<file path="src/rtl/slow_pulse_arbiter_pkg.sv">
// Shared types and the round-robin selection helper for slow_pulse_arbiter.
// rr_pick is written over a fixed maximum width so one function serves any NUM_REQ.
package slow_pulse_arb_pkg;

    typedef enum logic {IDLE, GRANT} arb_state_t;

    localparam int MAX_REQ = 32;

    typedef struct packed {
        logic       found;
        logic [7:0] idx;
    } rr_pick_t;

    // Scan from rr_ptr+1 upward with wrap; the smallest offset that hits wins.
    function automatic rr_pick_t rr_pick(input logic [MAX_REQ-1:0] pend,
                                         input int num_req,
                                         input int rr_ptr);
        rr_pick_t r;
        int       idx;
        r = '0;
        for (int k = MAX_REQ; k >= 1; k--) begin
            if (k <= num_req) begin
                idx = rr_ptr + k;
                if (idx >= num_req) idx = idx - num_req;
                if (pend[idx[4:0]]) begin
                    r.found = 1'b1;
                    r.idx   = idx[7:0];
                end
            end
        end
        return r;
    endfunction

endpackage

</file>
<file path="src/rtl/slow_pulse_arbiter_sync.sv">
// Per-channel synchronizer chain plus rising-edge detector into fast_clk.
// evt is a one-cycle strobe taken between the last sync flop and a delay flop.
module pulse_sync_edge #(
    parameter int SYNC_STAGES = 2
) (
    input  logic fast_clk,
    input  logic rst_n,
    input  logic async_in,
    output logic evt
);

    logic [SYNC_STAGES-1:0] r_sync;
    logic                   r_dly;

    always_ff @(posedge fast_clk or negedge rst_n) begin
        if (!rst_n) begin
            r_sync <= '0;
            r_dly  <= 1'b0;
        end else begin
            r_sync <= {r_sync[SYNC_STAGES-2:0], async_in};
            r_dly  <= r_sync[SYNC_STAGES-1];
        end
    end

    assign evt = r_sync[SYNC_STAGES-1] & ~r_dly;

endmodule

</file>
<file path="src/rtl/slow_pulse_arbiter.sv">
// Collects slow-domain request pulses as pending bits and grants them one at a
// time, round-robin, to a single fast-domain consumer over valid/ready.
module slow_pulse_arbiter #(
    parameter  int NUM_REQ     = 4,
    parameter  int SYNC_STAGES = 2,
    localparam int ID_W        = $clog2(NUM_REQ)
) (
    input  logic               fast_clk,
    input  logic               rst_n,
    input  logic [NUM_REQ-1:0] slow_pulse,
    output logic               gnt_valid,
    output logic [ID_W-1:0]    gnt_id,
    input  logic               gnt_ready,
    output logic [NUM_REQ-1:0] pending,
    output logic [NUM_REQ-1:0] overflow,
    input  logic [NUM_REQ-1:0] ovf_clr
);
    import slow_pulse_arb_pkg::*;

    logic [NUM_REQ-1:0] w_evt;
    logic [NUM_REQ-1:0] w_accept;
    logic [NUM_REQ-1:0] w_pending;
    logic [NUM_REQ-1:0] w_overflow;
    logic [MAX_REQ-1:0] w_pend_ext;
    rr_pick_t           w_pick;

    arb_state_t         r_state;
    logic               r_gnt_valid;
    logic [ID_W-1:0]    r_gnt_id;
    logic [ID_W-1:0]    r_rr_ptr;

    genvar gi;
    generate
        for (gi = 0; gi < NUM_REQ; gi++) begin : g_chan
            logic r_pend_bit;
            logic r_ovf_bit;

            pulse_sync_edge #(
                .SYNC_STAGES(SYNC_STAGES)
            ) u_sync (
                .fast_clk(fast_clk),
                .rst_n   (rst_n),
                .async_in(slow_pulse[gi]),
                .evt     (w_evt[gi])
            );

            assign w_accept[gi] = r_gnt_valid & gnt_ready & (r_gnt_id == ID_W'(gi));

            // A fresh event on the cycle its predecessor is consumed simply re-arms the bit.
            always_ff @(posedge fast_clk or negedge rst_n) begin
                if (!rst_n) begin
                    r_pend_bit <= 1'b0;
                    r_ovf_bit  <= 1'b0;
                end else begin
                    if (w_evt[gi] && w_accept[gi]) begin
                        r_pend_bit <= 1'b1;
                    end else if (w_evt[gi] && r_pend_bit) begin
                        r_ovf_bit  <= 1'b1;
                    end else if (w_evt[gi]) begin
                        r_pend_bit <= 1'b1;
                    end else if (w_accept[gi]) begin
                        r_pend_bit <= 1'b0;
                    end

                    if (ovf_clr[gi] && !(w_evt[gi] && r_pend_bit && !w_accept[gi])) begin
                        r_ovf_bit <= 1'b0;
                    end
                end
            end

            assign w_pending[gi]  = r_pend_bit;
            assign w_overflow[gi] = r_ovf_bit;
        end
    endgenerate

    always_comb begin
        w_pend_ext                = '0;
        w_pend_ext[NUM_REQ-1:0]   = w_pending;
        w_pick                    = rr_pick(w_pend_ext, NUM_REQ, int'(r_rr_ptr));
    end

    always_ff @(posedge fast_clk or negedge rst_n) begin
        if (!rst_n) begin
            r_state     <= IDLE;
            r_gnt_valid <= 1'b0;
            r_gnt_id    <= '0;
            r_rr_ptr    <= ID_W'(NUM_REQ - 1);
        end else begin
            case (r_state)
                IDLE: begin
                    if (w_pick.found) begin
                        r_gnt_id    <= w_pick.idx[ID_W-1:0];
                        r_gnt_valid <= 1'b1;
                        r_state     <= GRANT;
                    end
                end
                GRANT: begin
                    if (gnt_ready) begin
                        r_gnt_valid <= 1'b0;
                        r_rr_ptr    <= r_gnt_id;
                        r_state     <= IDLE;
                    end
                end
                default: begin
                    r_gnt_valid <= 1'b0;
                    r_state     <= IDLE;
                end
            endcase
        end
    end

    assign gnt_valid = r_gnt_valid;
    assign gnt_id    = r_gnt_id;
    assign pending   = w_pending;
    assign overflow  = w_overflow;

endmodule

</file>
<file path="config.mk">
export PLATFORM = ihp-sg13g2
export DESIGN_NAME = slow_pulse_arbiter
export DESIGN_NICKNAME = d
export VERILOG_FILES = /design/src/rtl/slow_pulse_arbiter_pkg.sv /design/src/rtl/slow_pulse_arbiter_sync.sv /design/src/rtl/slow_pulse_arbiter.sv
export SDC_FILE = /design/constraint.sdc
export NUM_CORES = 1
export LEC_CHECK = 0
export ABC_AREA = 1
export CORE_MARGIN = 22
export CORE_UTILIZATION = 45
export DETAILED_ROUTE_END_ITERATION = 12
export DONT_BUFFER_PORTS = 1
export GPL_ROUTABILITY_DRIVEN = 0
export PLACE_DENSITY = 0.64
export SYNTH_ARGS = -nofsm -noshare
export SYNTH_HDL_FRONTEND = slang
export SYNTH_SLANG_ARGS = --single-unit
</file>
<file path="constraint.sdc">
create_clock -name fast_clk -period 2 [get_ports fast_clk]
set_clock_uncertainty 0.15 [all_clocks]
set_input_delay 0.4 -clock fast_clk [delete_from_list [all_inputs] [get_ports fast_clk]]
set_output_delay 0.4 -clock fast_clk [all_outputs]
set_load 0.005 [all_outputs]
</file>
==> metrics.csv, run 1 <==
metric;value;unit
Clk network pwr share;9.7;%
CP Max Fanout;6;
Crit path required time;1.94;ns
status;finished clean;
H-tree depth;2;
Fmax;784;MHz
Routed Wire Length;3030;um
final instance area;0.00208;sq mm
HP Class;reg2reg;
RSZ-0062 raised after global routing;no;
core box area;0.00438;sq mm
GRT Util Overall;3.62;%
fillers;258;
synth unique cells;22;
Pint;1.10;mW
synthesized area;0.00212;sq mm
Iteration-0 DRC Markers;26;
Sw Share;29.1;%
CTS hold repair buffers;0;
Slew headroom;92.6;%
Buf+Inv Stages, Crit Path;2;
most frequent cells in the layout;26 x dfrbpq_1, 21 x inv_1, 17 x nand2_1;
period utilization;63.8;%
Setup TNS Final;0;ns
Initial Utilization;48.5;%
num ports;22;
CTS tree;done;
cell family with most CP delay;simple AND/OR/NAND/NOR gates;
slowest cell delay on critical path;0.25;ns
Synth Instances;124;
Routed Antenna Nets;0;
overall power;1.55;mW
Synth Register Bits;26;
Tmin final;1.28;ns
Area contributors post-synth;dfrbpq_1 60%, nand2_1 5.8%, inv_1 4.9%;
vias post-DR;745;
largest net degree at the start of global routing;27;
Post-DP Area;0.00203;sq mm
sequential group share of total power;60.8;%
Final Setup Violations;0;
syn nets;135;
num tapcells;0;
vias per std cell;6.06;
number of gates resized after cts;0;
maximum clock path buffer count;2;
Final #Nets;134;
TritonCTS Sinks;26;
Switch Pwr;452;uW
Die H;113;um
synth warn;1;
post-DP HPWL;2380;um
hold slack;0.0539;ns
max-fanout violation count;0;
commonest non-fill, non-tap cell in the layout;dfrbpq_1;
Worst Tran Pin Value;0.187;ns
Post-synth top flop;dfrbpq_1;
syn_area_per_cell;17.1;sq um
worst path arrival time;1.21;ns
Cell Pwr Density;744;mW/mm^2
IO buf count;0;
grt ovf;0;
Comb power frac;29.4;%
vias in the first global route;734;
latest clock arrival within the worst-skew pair;0.20;ns
num rows;17;
Max VDD drop;0.00459;V
root buf cell;buf_2;
antenna violations before repair;0;
Setup Fix Bufs, Post-CTS;0;
die area;0.0127;sq mm
CP max stage cell;dfrbpq_1;
register area share after synthesis;59.9;%
first-pass GRT wire length;4790;um
Wirelength per Cell;24.6;um
placed cell count;116;
chip width;113;um
Setup crit end kind;flip-flop;
Max Cap Violations;0;
kind of critical path;reg2reg;
Area Overhead vs Synth;-1.88;%
antenna cells;0;
final hold viol count;0;
first drt pass iteration count;4;
pins over their slew limit;0;
DRC violations left;0;
Cell Count, Final, Fillers Out;123;
Worst setup SP type;flip-flop;
Leak Pwr;153;nW
Synth top area share;59.9;%
leading area contributor after synthesis;dfrbpq_1;
clock buffer count from CTS;5;
clock-pin slew of the registers on the worst-case setup and hold paths;0.07;ns
CP cell instances;buf_1, inv_4, nand2_1, nand2_1, nand2_1, nand3_1, nor2b_2, nor2b_2, nor2_2, nor2b_2;
proportion of layout cells with a drive suffix above 1;11.4;%
==> layer usage <==
| layer | wire (um) | global-route usage [%] | vias up | part of all wire (%) |
|---|---|---|---|---|
| Metal5 | 0 | 0 | - | 0 |
| Metal4 | 14 | 0 | 0 | 0.46 |
| Metal3 | 1160 | 4.82 | 4 | 38 |
| Metal2 | 1850 | 10.4 | 339 | 61 |
| Metal1 | - | - | 402 | - |
==> final timing paths <==
path	start	depth (start not counted)	slack [ns]	end
max in group asynchronous	rst_n	0	1.53	g_chan[1].u_sync.r_sync[0]
min in group asynchronous	rst_n	0	0.14	g_chan[2].u_sync.r_dly
worst max-delay path	r_rr_ptr[0]	10	0.72	gnt_id[0]
worst min register to register	g_chan[0].u_sync.r_sync[0]	0	0.05	g_chan[0].u_sync.r_sync[1]
worst min-delay path	g_chan[0].u_sync.r_sync[0]	0	0.05	g_chan[0].u_sync.r_sync[1]
worst max register to register	r_rr_ptr[0]	10	0.72	gnt_id[0]
==> cells by family after synthesis <==
logic type | count (synthesis) | synth area share, %
AO/OA/AOI/OAI | 18 | 8.71
XOR/XNOR | 2 | 1.37
buffers and inverters | 29 | 10.2
flip-flops | 26 | 59.9
AND/OR/NAND/NOR | 49 | 19.7
==> registers in the layout, indices dropped and copies added, names as in the netlist <==
| name | cells |
|---|---|
| r_rr_ptr | 2 |
| gnt_id | 2 |
| g_chan.r_pend_bit | 4 |
| gnt_valid | 1 |
| g_chan.r_ovf_bit | 4 |
| g_chan.u_sync.r_sync | 8 |
| g_chan.u_sync.r_dly | 4 |
| r_state | 1 |
==> cells in the mapped netlist, types with 3 or more instances <==
cell,count
nand3_1,6
nand2_1,17
dfrbpq_1,26
nand2_2,3
buf_1,8
a21oi_1,5
a21o_1,4
nor2_1,10
nor2b_2,3
nor3_1,6
inv_1,19
o21ai_1,7
==> through the flow <==
step	setup slack (ns)	util [%]
5_1_grt	0.621	47.6
2_1_floorplan	0.944	-
6_report	0.725	47.6
3_3_place_gp	0.787	46.3
4_1_cts	0.733	47.6
3_5_place_dp	0.754	46.3
==> power groups by stage <==
stage,logic [mW],clock network [mW],registers (mW)
2_1_floorplan,0.445,0,0.917
3_5_place_dp,0.451,0,0.966
4_1_cts,0.453,0.158,0.953
5_1_grt,0.516,0.170,0.962
3_3_place_gp,0.438,0,0.963
6_report,0.457,0.151,0.944
==> layout make-up <==
type | count | area [sq um] | share of cell area (%)
Timing Repair Buffer | 1 | 7.26 | 0.348
Multi-Input combinational cell | 69 | 633 | 30.4
Inverter | 20 | 114 | 5.48
Sequential cell | 26 | 1270 | 61.1
Clock buffer | 5 | 45.4 | 2.18
Clock inverter | 2 | 10.9 | 0.522
Power figures use the tool's default switching activity.
==> run 2: changes to the inputs <==
--- a/config.mk
+++ b/config.mk
@@ -5,13 +5,13 @@
 export SDC_FILE = /design/constraint.sdc
 export NUM_CORES = 1
 export LEC_CHECK = 0
-export ABC_AREA = 1
+export ABC_AREA = 0
 export CORE_MARGIN = 22
 export CORE_UTILIZATION = 45
 export DETAILED_ROUTE_END_ITERATION = 12
 export DONT_BUFFER_PORTS = 1
 export GPL_ROUTABILITY_DRIVEN = 0
-export PLACE_DENSITY = 0.64
+export PLACE_DENSITY = 0.65
 export SYNTH_ARGS = -nofsm -noshare
 export SYNTH_HDL_FRONTEND = slang
 export SYNTH_SLANG_ARGS = --single-unit
==> constraint.sdc (replaced) <==
create_clock -name fast_clk -period 1.3 [get_ports fast_clk]
set_clock_uncertainty 0.15 [all_clocks]
set_input_delay 0.26 -clock fast_clk [delete_from_list [all_inputs] [get_ports fast_clk]]
set_output_delay 0.26 -clock fast_clk [all_outputs]
set_load 0.005 [all_outputs]
==> metrics.csv, run 2 <==
metric;value;unit;change
R2R Setup Slk;0.38;ns;was 0.72 ns
grt ovf;0;;unchanged
die area;0.0115;sq mm;was 0.0127 sq mm
Util after Layout;49.0;%;was 47.6%
Iteration-0 DRC Markers;68;;was 26
Cell Count, Final, Fillers Out;89;;was 123
commonest non-fill, non-tap cell in the layout;dfrbpq_1;;unchanged
H-tree depth;2;;unchanged
HP Class;in2async;;was reg2reg
synth unique cells;15;;was 22
synthesized area;0.00180;sq mm;was 0.00212 sq mm
Final Setup Violations;0;;unchanged
core box area;0.00380;sq mm;was 0.00438 sq mm
vias in the first global route;599;;was 734
reg2reg end;gnt_id[0];;unchanged
Max Cap Violations;0;;unchanged
Final #Nets;100;;was 134
DRC violations left;0;;unchanged
syn_area_per_cell;20.9;sq um;was 17.1 sq um
Worst setup SP type;flip-flop;;unchanged
Routed Antenna Nets;0;;unchanged
register area share after synthesis;70.8;%;was 59.9%
Setup crit end kind;flip-flop;;unchanged
first drt pass iteration count;4;;unchanged
most frequent cells in the layout;26 x dfrbpq_1, 11 x o21ai_1, 10 x nand2_1, 10 x nand2b_1, 7 x inv_1;;was 26 x dfrbpq_1, 21 x inv_1, 17 x nand2_1
TritonCTS Sinks;26;;unchanged
maximum clock path buffer count;2;;unchanged
num tapcells;0;;unchanged
clock buffer count from CTS;5;;unchanged
max reg flops;8;;unchanged
Worst Setup SP;g_chan[1].r_pend_bit;;was r_rr_ptr[0]
Largest Register;g_chan.u_sync.r_sync;;unchanged
Post-DP Area;0.00174;sq mm;was 0.00203 sq mm
Max VDD drop;0.0136;V;was 0.00459 V
number of gates resized after cts;0;;unchanged
pins over their slew limit;0;;unchanged
Cell Pwr Density;956;mW/mm^2;was 744 mW/mm^2
Synth Instances;86;;was 124
kind of critical path;reg2reg;;unchanged
Setup Fix Bufs, Post-CTS;0;;unchanged
GRT Util Overall;3.62;%;about the same
Fmax;1090;MHz;was 784 MHz
CTS hold repair buffers;4;;was 0
RSZ-0062 raised after global routing;no;;unchanged
post-DP HPWL;1940;um;was 2380 um
Routed Wire Length;2620;um;was 3030 um
cells on worst reg2reg path;3;;was 10
synth warn;1;;unchanged
Area contributors post-synth;dfrbpq_1 71%, o21ai_1 5.5%, nand2b_1 5.0%;;was dfrbpq_1 60%, nand2_1 5.8%, inv_1 4.9%
vias per std cell;6.42;;was 6.06
Synth Register Bits;26;;unchanged
Worst R2R Start;g_chan[1].r_pend_bit;;was r_rr_ptr[0]
Worst Tran Pin Value;0.165;ns;was 0.187 ns
root buf cell;buf_2;;unchanged
leading area contributor after synthesis;dfrbpq_1;;unchanged
final instance area;0.00186;sq mm;was 0.00208 sq mm
worst path arrival time;0.84;ns;was 1.21 ns
first-pass GRT wire length;4150;um;was 4790 um
antenna cells;0;;unchanged
list of most frequent post-synthesis cells;26 x dfrbpq_1, 11 x o21ai_1, 10 x nand2_1, 10 x nand2b_1, 8 x buf_1;;was 26 x dfrbpq_1, 19 x inv_1, 17 x nand2_1
Leak Pwr;133;nW;was 153 nW
antenna violations before repair;0;;unchanged
hold slack;0.00180;ns;was 0.0539 ns
latest clock arrival within the worst-skew pair;0.20;ns;about the same
status;finished clean;;unchanged
most frequent cell after synthesis;dfrbpq_1;;unchanged
clock-pin slew of the registers on the worst-case setup and hold paths;0.07;ns;about the same
Tmin final;0.920;ns;was 1.28 ns
end of the critical path;gnt_id[0];;unchanged
period utilization;70.7;%;was 63.8%
vias post-DR;571;;was 745
IO buf count;0;;unchanged
chip width;107;um;was 113 um
placed cell count;78;;was 116
CTS tree;done;;unchanged
proportion of layout cells with a drive suffix above 1;6.74;%;was 11.4%
Setup WS post-layout;0.380;ns;was 0.725 ns
max-fanout violation count;0;;unchanged
CP Max Fanout;7;;was 6
Setup TNS Final;0;ns;unchanged
overall power;1.78;mW;was 1.55 mW
Die H;107;um;was 113 um
Post-synth top flop;dfrbpq_1;;unchanged
fillers;201;;was 258
num rows;16;;was 17
Synth top area share;70.8;%;was 59.9%
Area Overhead vs Synth;3.53;%;was -1.88%
num ports;22;;unchanged
Setup Slack @ Placement;0.399;ns;was 0.754 ns
Slew headroom;93.4;%;was 92.6%
Crit path required time;1.22;ns;was 1.94 ns
Wirelength per Cell;29.5;um;was 24.6 um
Initial Utilization;47.3;%;was 48.5%
syn nets;97;;was 135
largest net degree at the start of global routing;27;;unchanged
final hold viol count;0;;unchanged
[run 2: changes by cell type after synthesis, moves of 4 or more]
cell,change
inv_1,-14
nand2b_1,+10
nor2_1,-10
nand2_1,-7
nor3_1,-5
o21ai_1,+4
[run 2: worst min path at each step]
| stage | from | end | cells past startpoint |
|---|---|---|---|
| 6_report | rst_n | g_chan[1].r_pend_bit | 0 |
| 5_1_grt | rst_n | g_chan[2].u_sync.r_sync[0] | 0 |
| 4_1_cts | rst_n | g_chan[2].u_sync.r_sync[0] | 0 |
| 3_5_place_dp | g_chan[2].u_sync.r_sync[0] | g_chan[2].u_sync.r_sync[1] | 0 |
| 3_3_place_gp | g_chan[2].u_sync.r_sync[0] | g_chan[2].u_sync.r_sync[1] | 0 |
| 2_1_floorplan | g_chan[0].u_sync.r_sync[0] | g_chan[0].u_sync.r_sync[1] | 0 |
[run 2: kinds of logic after synthesis]
| group | share of synthesized area, % |
|---|---|
| DFF | 70.8 |
| AOI/OAI and AO/OA | 9.38 |
| buffers and inverters | 4.74 |
| and+or+nand+nor | 15.0 |
[run 2: power by group]
group | internal [mW] | switching [mW]
sequential | 1.25 | 0.126
clock | 0.0820 | 0.158
combinational | 0.0814 | 0.0857
total | 1.41 | 0.369
[run 2: cell type report]
class | count | area [sq um] | area share, %
Timing Repair Buffer | 4 | 65.3 | 3.51
Sequential cell | 26 | 1270 | 68.4
Multi-Input combinational cell | 47 | 439 | 23.6
Clock inverter | 2 | 10.9 | 0.585
Clock buffer | 5 | 45.4 | 2.44
Inverter | 5 | 27.2 | 1.46
[run 2: metal layers]
metal   part of all wire [%]  GRT usage, %  vias to the layer above  routed length [um]
Metal5                     0             0                        -                   0
Metal4                  0.53             0                        0                  14
Metal3                    45          5.49                        6                1180
Metal2                    55          9.53                      261                1430
Metal1                     -             -                      304                   -
[run 2: worst max-delay path, cell delays in order, from the launching register on]
cell and delay, ns:
dfrbpq_1 0.29, nor4_2 0.09, or2_1 0.12, a221oi_1 0.14
==> run 3: changes to the inputs <==
--- a/config.mk
+++ b/config.mk
@@ -5,13 +5,13 @@
 export SDC_FILE = /design/constraint.sdc
 export NUM_CORES = 1
 export LEC_CHECK = 0
-export ABC_AREA = 0
+export ABC_AREA = 1
 export CORE_MARGIN = 22
 export CORE_UTILIZATION = 45
 export DETAILED_ROUTE_END_ITERATION = 12
 export DONT_BUFFER_PORTS = 1
 export GPL_ROUTABILITY_DRIVEN = 0
-export PLACE_DENSITY = 0.65
+export PLACE_DENSITY = 0.67
 export SYNTH_ARGS = -nofsm -noshare
 export SYNTH_HDL_FRONTEND = slang
 export SYNTH_SLANG_ARGS = --single-unit
==> constraint.sdc (replaced) <==
create_clock -name fast_clk -period 0.81 [get_ports fast_clk]
set_clock_uncertainty 0.15 [all_clocks]
set_input_delay 0.162 -clock fast_clk [delete_from_list [all_inputs] [get_ports fast_clk]]
set_output_delay 0.162 -clock fast_clk [all_outputs]
set_load 0.005 [all_outputs]
==> metrics.csv, run 3 (same netlist as run 1, synthesis figures left out) <==
metric;value;unit;change
Crit path required time;0.75;ns;was 1.22 ns
TritonCTS Sinks;26;;unchanged
Setup Slack @ Placement;-0.326;ns;was 0.399 ns
clock buffer count from CTS;5;;unchanged
largest net degree at the start of global routing;27;;unchanged
proportion of layout cells with a drive suffix above 1;36.9;%;was 6.74%
failing checks;hold timing, setup timing;;
GRT Util Overall;4.60;%;was 3.62%
most frequent cells in the layout;29 x buf_1, 19 x dfrbpq_1, 18 x inv_1, 18 x buf_2, 12 x nand2_2;;was 26 x dfrbpq_1, 11 x o21ai_1, 10 x nand2_1, 10 x nand2b_1, 7 x inv_1
slowest cell delay on critical path;0.25;ns;was 0.29 ns
Max Cap Violations;0;;unchanged
hold slack;-0.0941;ns;was 0.00180 ns
HP Class;in2async;;unchanged
kind of critical path;reg2reg;;unchanged
Worst Tran Pin Value;0.128;ns;was 0.165 ns
num ports;22;;unchanged
maximum clock path buffer count;2;;unchanged
Final #Nets;187;;was 100
Routed Antenna Nets;0;;unchanged
Die H;113;um;was 107 um
CP max stage cell;dfrbpq_2;;was dfrbpq_1
RSZ-0062 raised after global routing;yes;;was no
grt ovf;0;;unchanged
Setup WS post-layout;-0.314;ns;was 0.380 ns
CP Max Fanout;7;;unchanged
CP cell instances;buf_1, xor2_1, nand2_2, nand2_2, nand2_2, nand2_2, nand2_2, nand2_2, nor2_2, nor2b_2;;was nor4_2, or2_1, a221oi_1
vias per std cell;5.36;;was 6.42
num tapcells;0;;unchanged
CTS tree;done;;unchanged
H-tree depth;2;;unchanged
worst path arrival time;1.06;ns;was 0.84 ns
cell family with most CP delay;simple AND/OR/NAND/NOR gates;;was flip-flops
fillers;221;;was 201
Buf+Inv Stages, Crit Path;1;;was 0
IO buf count;0;;unchanged
chip width;113;um;was 107 um
Cell Pwr Density;1780;mW/mm^2;was 956 mW/mm^2
Area Overhead vs Synth;30.0;%;was 3.53%
die area;0.0127;sq mm;was 0.0115 sq mm
first-pass GRT wire length;6310;um;was 4150 um
antenna cells;0;;unchanged
Iteration-0 DRC Markers;66;;was 68
antenna violations before repair;0;;unchanged
overall power;4.91;mW;was 1.78 mW
max-fanout violation count;0;;unchanged
Worst setup SP type;flip-flop;;unchanged
Max VDD drop;0.0115;V;was 0.0136 V
Setup crit end kind;flip-flop;;unchanged
pins over their slew limit;0;;unchanged
vias in the first global route;1012;;was 599
Wirelength per Cell;21.9;um;was 29.5 um
Leak Pwr;121;nW;was 133 nW
first drt pass iteration count;6;;was 4
Tmin final;1.12;ns;was 0.920 ns
num rows;17;;was 16
final hold viol count;26;;was 0
commonest non-fill, non-tap cell in the layout;buf_1;;was dfrbpq_1
placed cell count;150;;was 78
Setup TNS Final;-2.17;ns;was 0 ns
latest clock arrival within the worst-skew pair;0.20;ns;about the same
clock-pin slew of the registers on the worst-case setup and hold paths;0.07;ns;about the same
Initial Utilization;48.5;%;was 47.3%
Routed Wire Length;3860;um;was 2620 um
CTS hold repair buffers;9;;was 4
period utilization;139;%;was 70.7%
DRC violations left;0;;unchanged
Fmax;889;MHz;was 1090 MHz
status;complete, but fails checks;;was finished clean
post-DP HPWL;2670;um;was 1940 um
root buf cell;buf_2;;unchanged
vias post-DR;944;;was 571
max reg flops;8;;unchanged
Final Setup Violations;19;;was 0
Slew headroom;94.9;%;was 93.4%
Largest Register;g_chan.u_sync.r_sync;;unchanged
core box area;0.00438;sq mm;was 0.00380 sq mm
Worst path most repeated cell;nand2_2;;
Cell Count, Final, Fillers Out;176;;was 89
run 3: changes by cell type in the layout (fill, tap and decap cells not counted), sizes merged, moves of 4 or more:
cell,before,now
buf,5,50
dlygate4sd3,4,8
inv,7,22
nand2,10,20
nand2b,10,0
nor2,0,11
nor3,1,6
o21ai,11,7
run 3: power breakdown:
| part | internal (mW) | switching, mW |
|---|---|---|
| Clock | 0.132 | 0.248 |
| Combinational | 1.11 | 1.09 |
| Sequential | 2.14 | 0.186 |
| Total | 3.38 | 1.53 |
run 3: timing repair:
| action | 4_1_cts | 5_1_grt |
|---|---|---|
| cloned | 0 | 0 |
| setup buffers | 9 | 4 |
| pin swaps | 8 | 15 |
| hold endpoints to repair | 38 | 26 |
| setup endpoints to repair | 19 | 21 |
| gates resized for setup | 31 | 21 |
run 3: metal layers:
layer,vias to the layer above,GRT usage (%),wire length [um]
Metal4,0,0.692,192
Metal5,-,0,0
Metal2,405,13.5,2350
Metal1,511,-,-
Metal3,28,5.43,1310
run 3: path summary, 6_finish.rpt:
check | depth (start not counted) | start | to | slack (ns)
max | 10 | r_rr_ptr[0] | gnt_id[0] | -0.31
min | 0 | rst_n | gnt_valid | -0.09
max reg2reg | 10 | r_rr_ptr[0] | gnt_id[0] | -0.31
min reg2reg | 0 | g_chan[3].u_sync.r_sync[0] | g_chan[3].u_sync.r_sync[1] | 0.05
max in group asynchronous | 0 | rst_n | g_chan[2].u_sync.r_sync[0] | 0.58
min in group fast_clk | 0 | g_chan[3].u_sync.r_sync[0] | g_chan[3].u_sync.r_sync[1] | 0.05
run 3: area by class of cell:
cell class	count	area, sq um	share of cell area, %
sequential	26	1290	46.6
multi-input combinational	69	751	27.2
timing repair buffer	54	544	19.7
inverter	20	123	4.47
clock buffer	5	45.4	1.64
clock inverter	2	10.9	0.394
run 3: metrics by stage:
step                utilization (%)  area [sq um]
floorplan                         -          2130
global placement               52.2          2290
detailed placement             52.2          2290
CTS                            61.1          2680
global route                   63.0          2760
finish                         63.0          2760
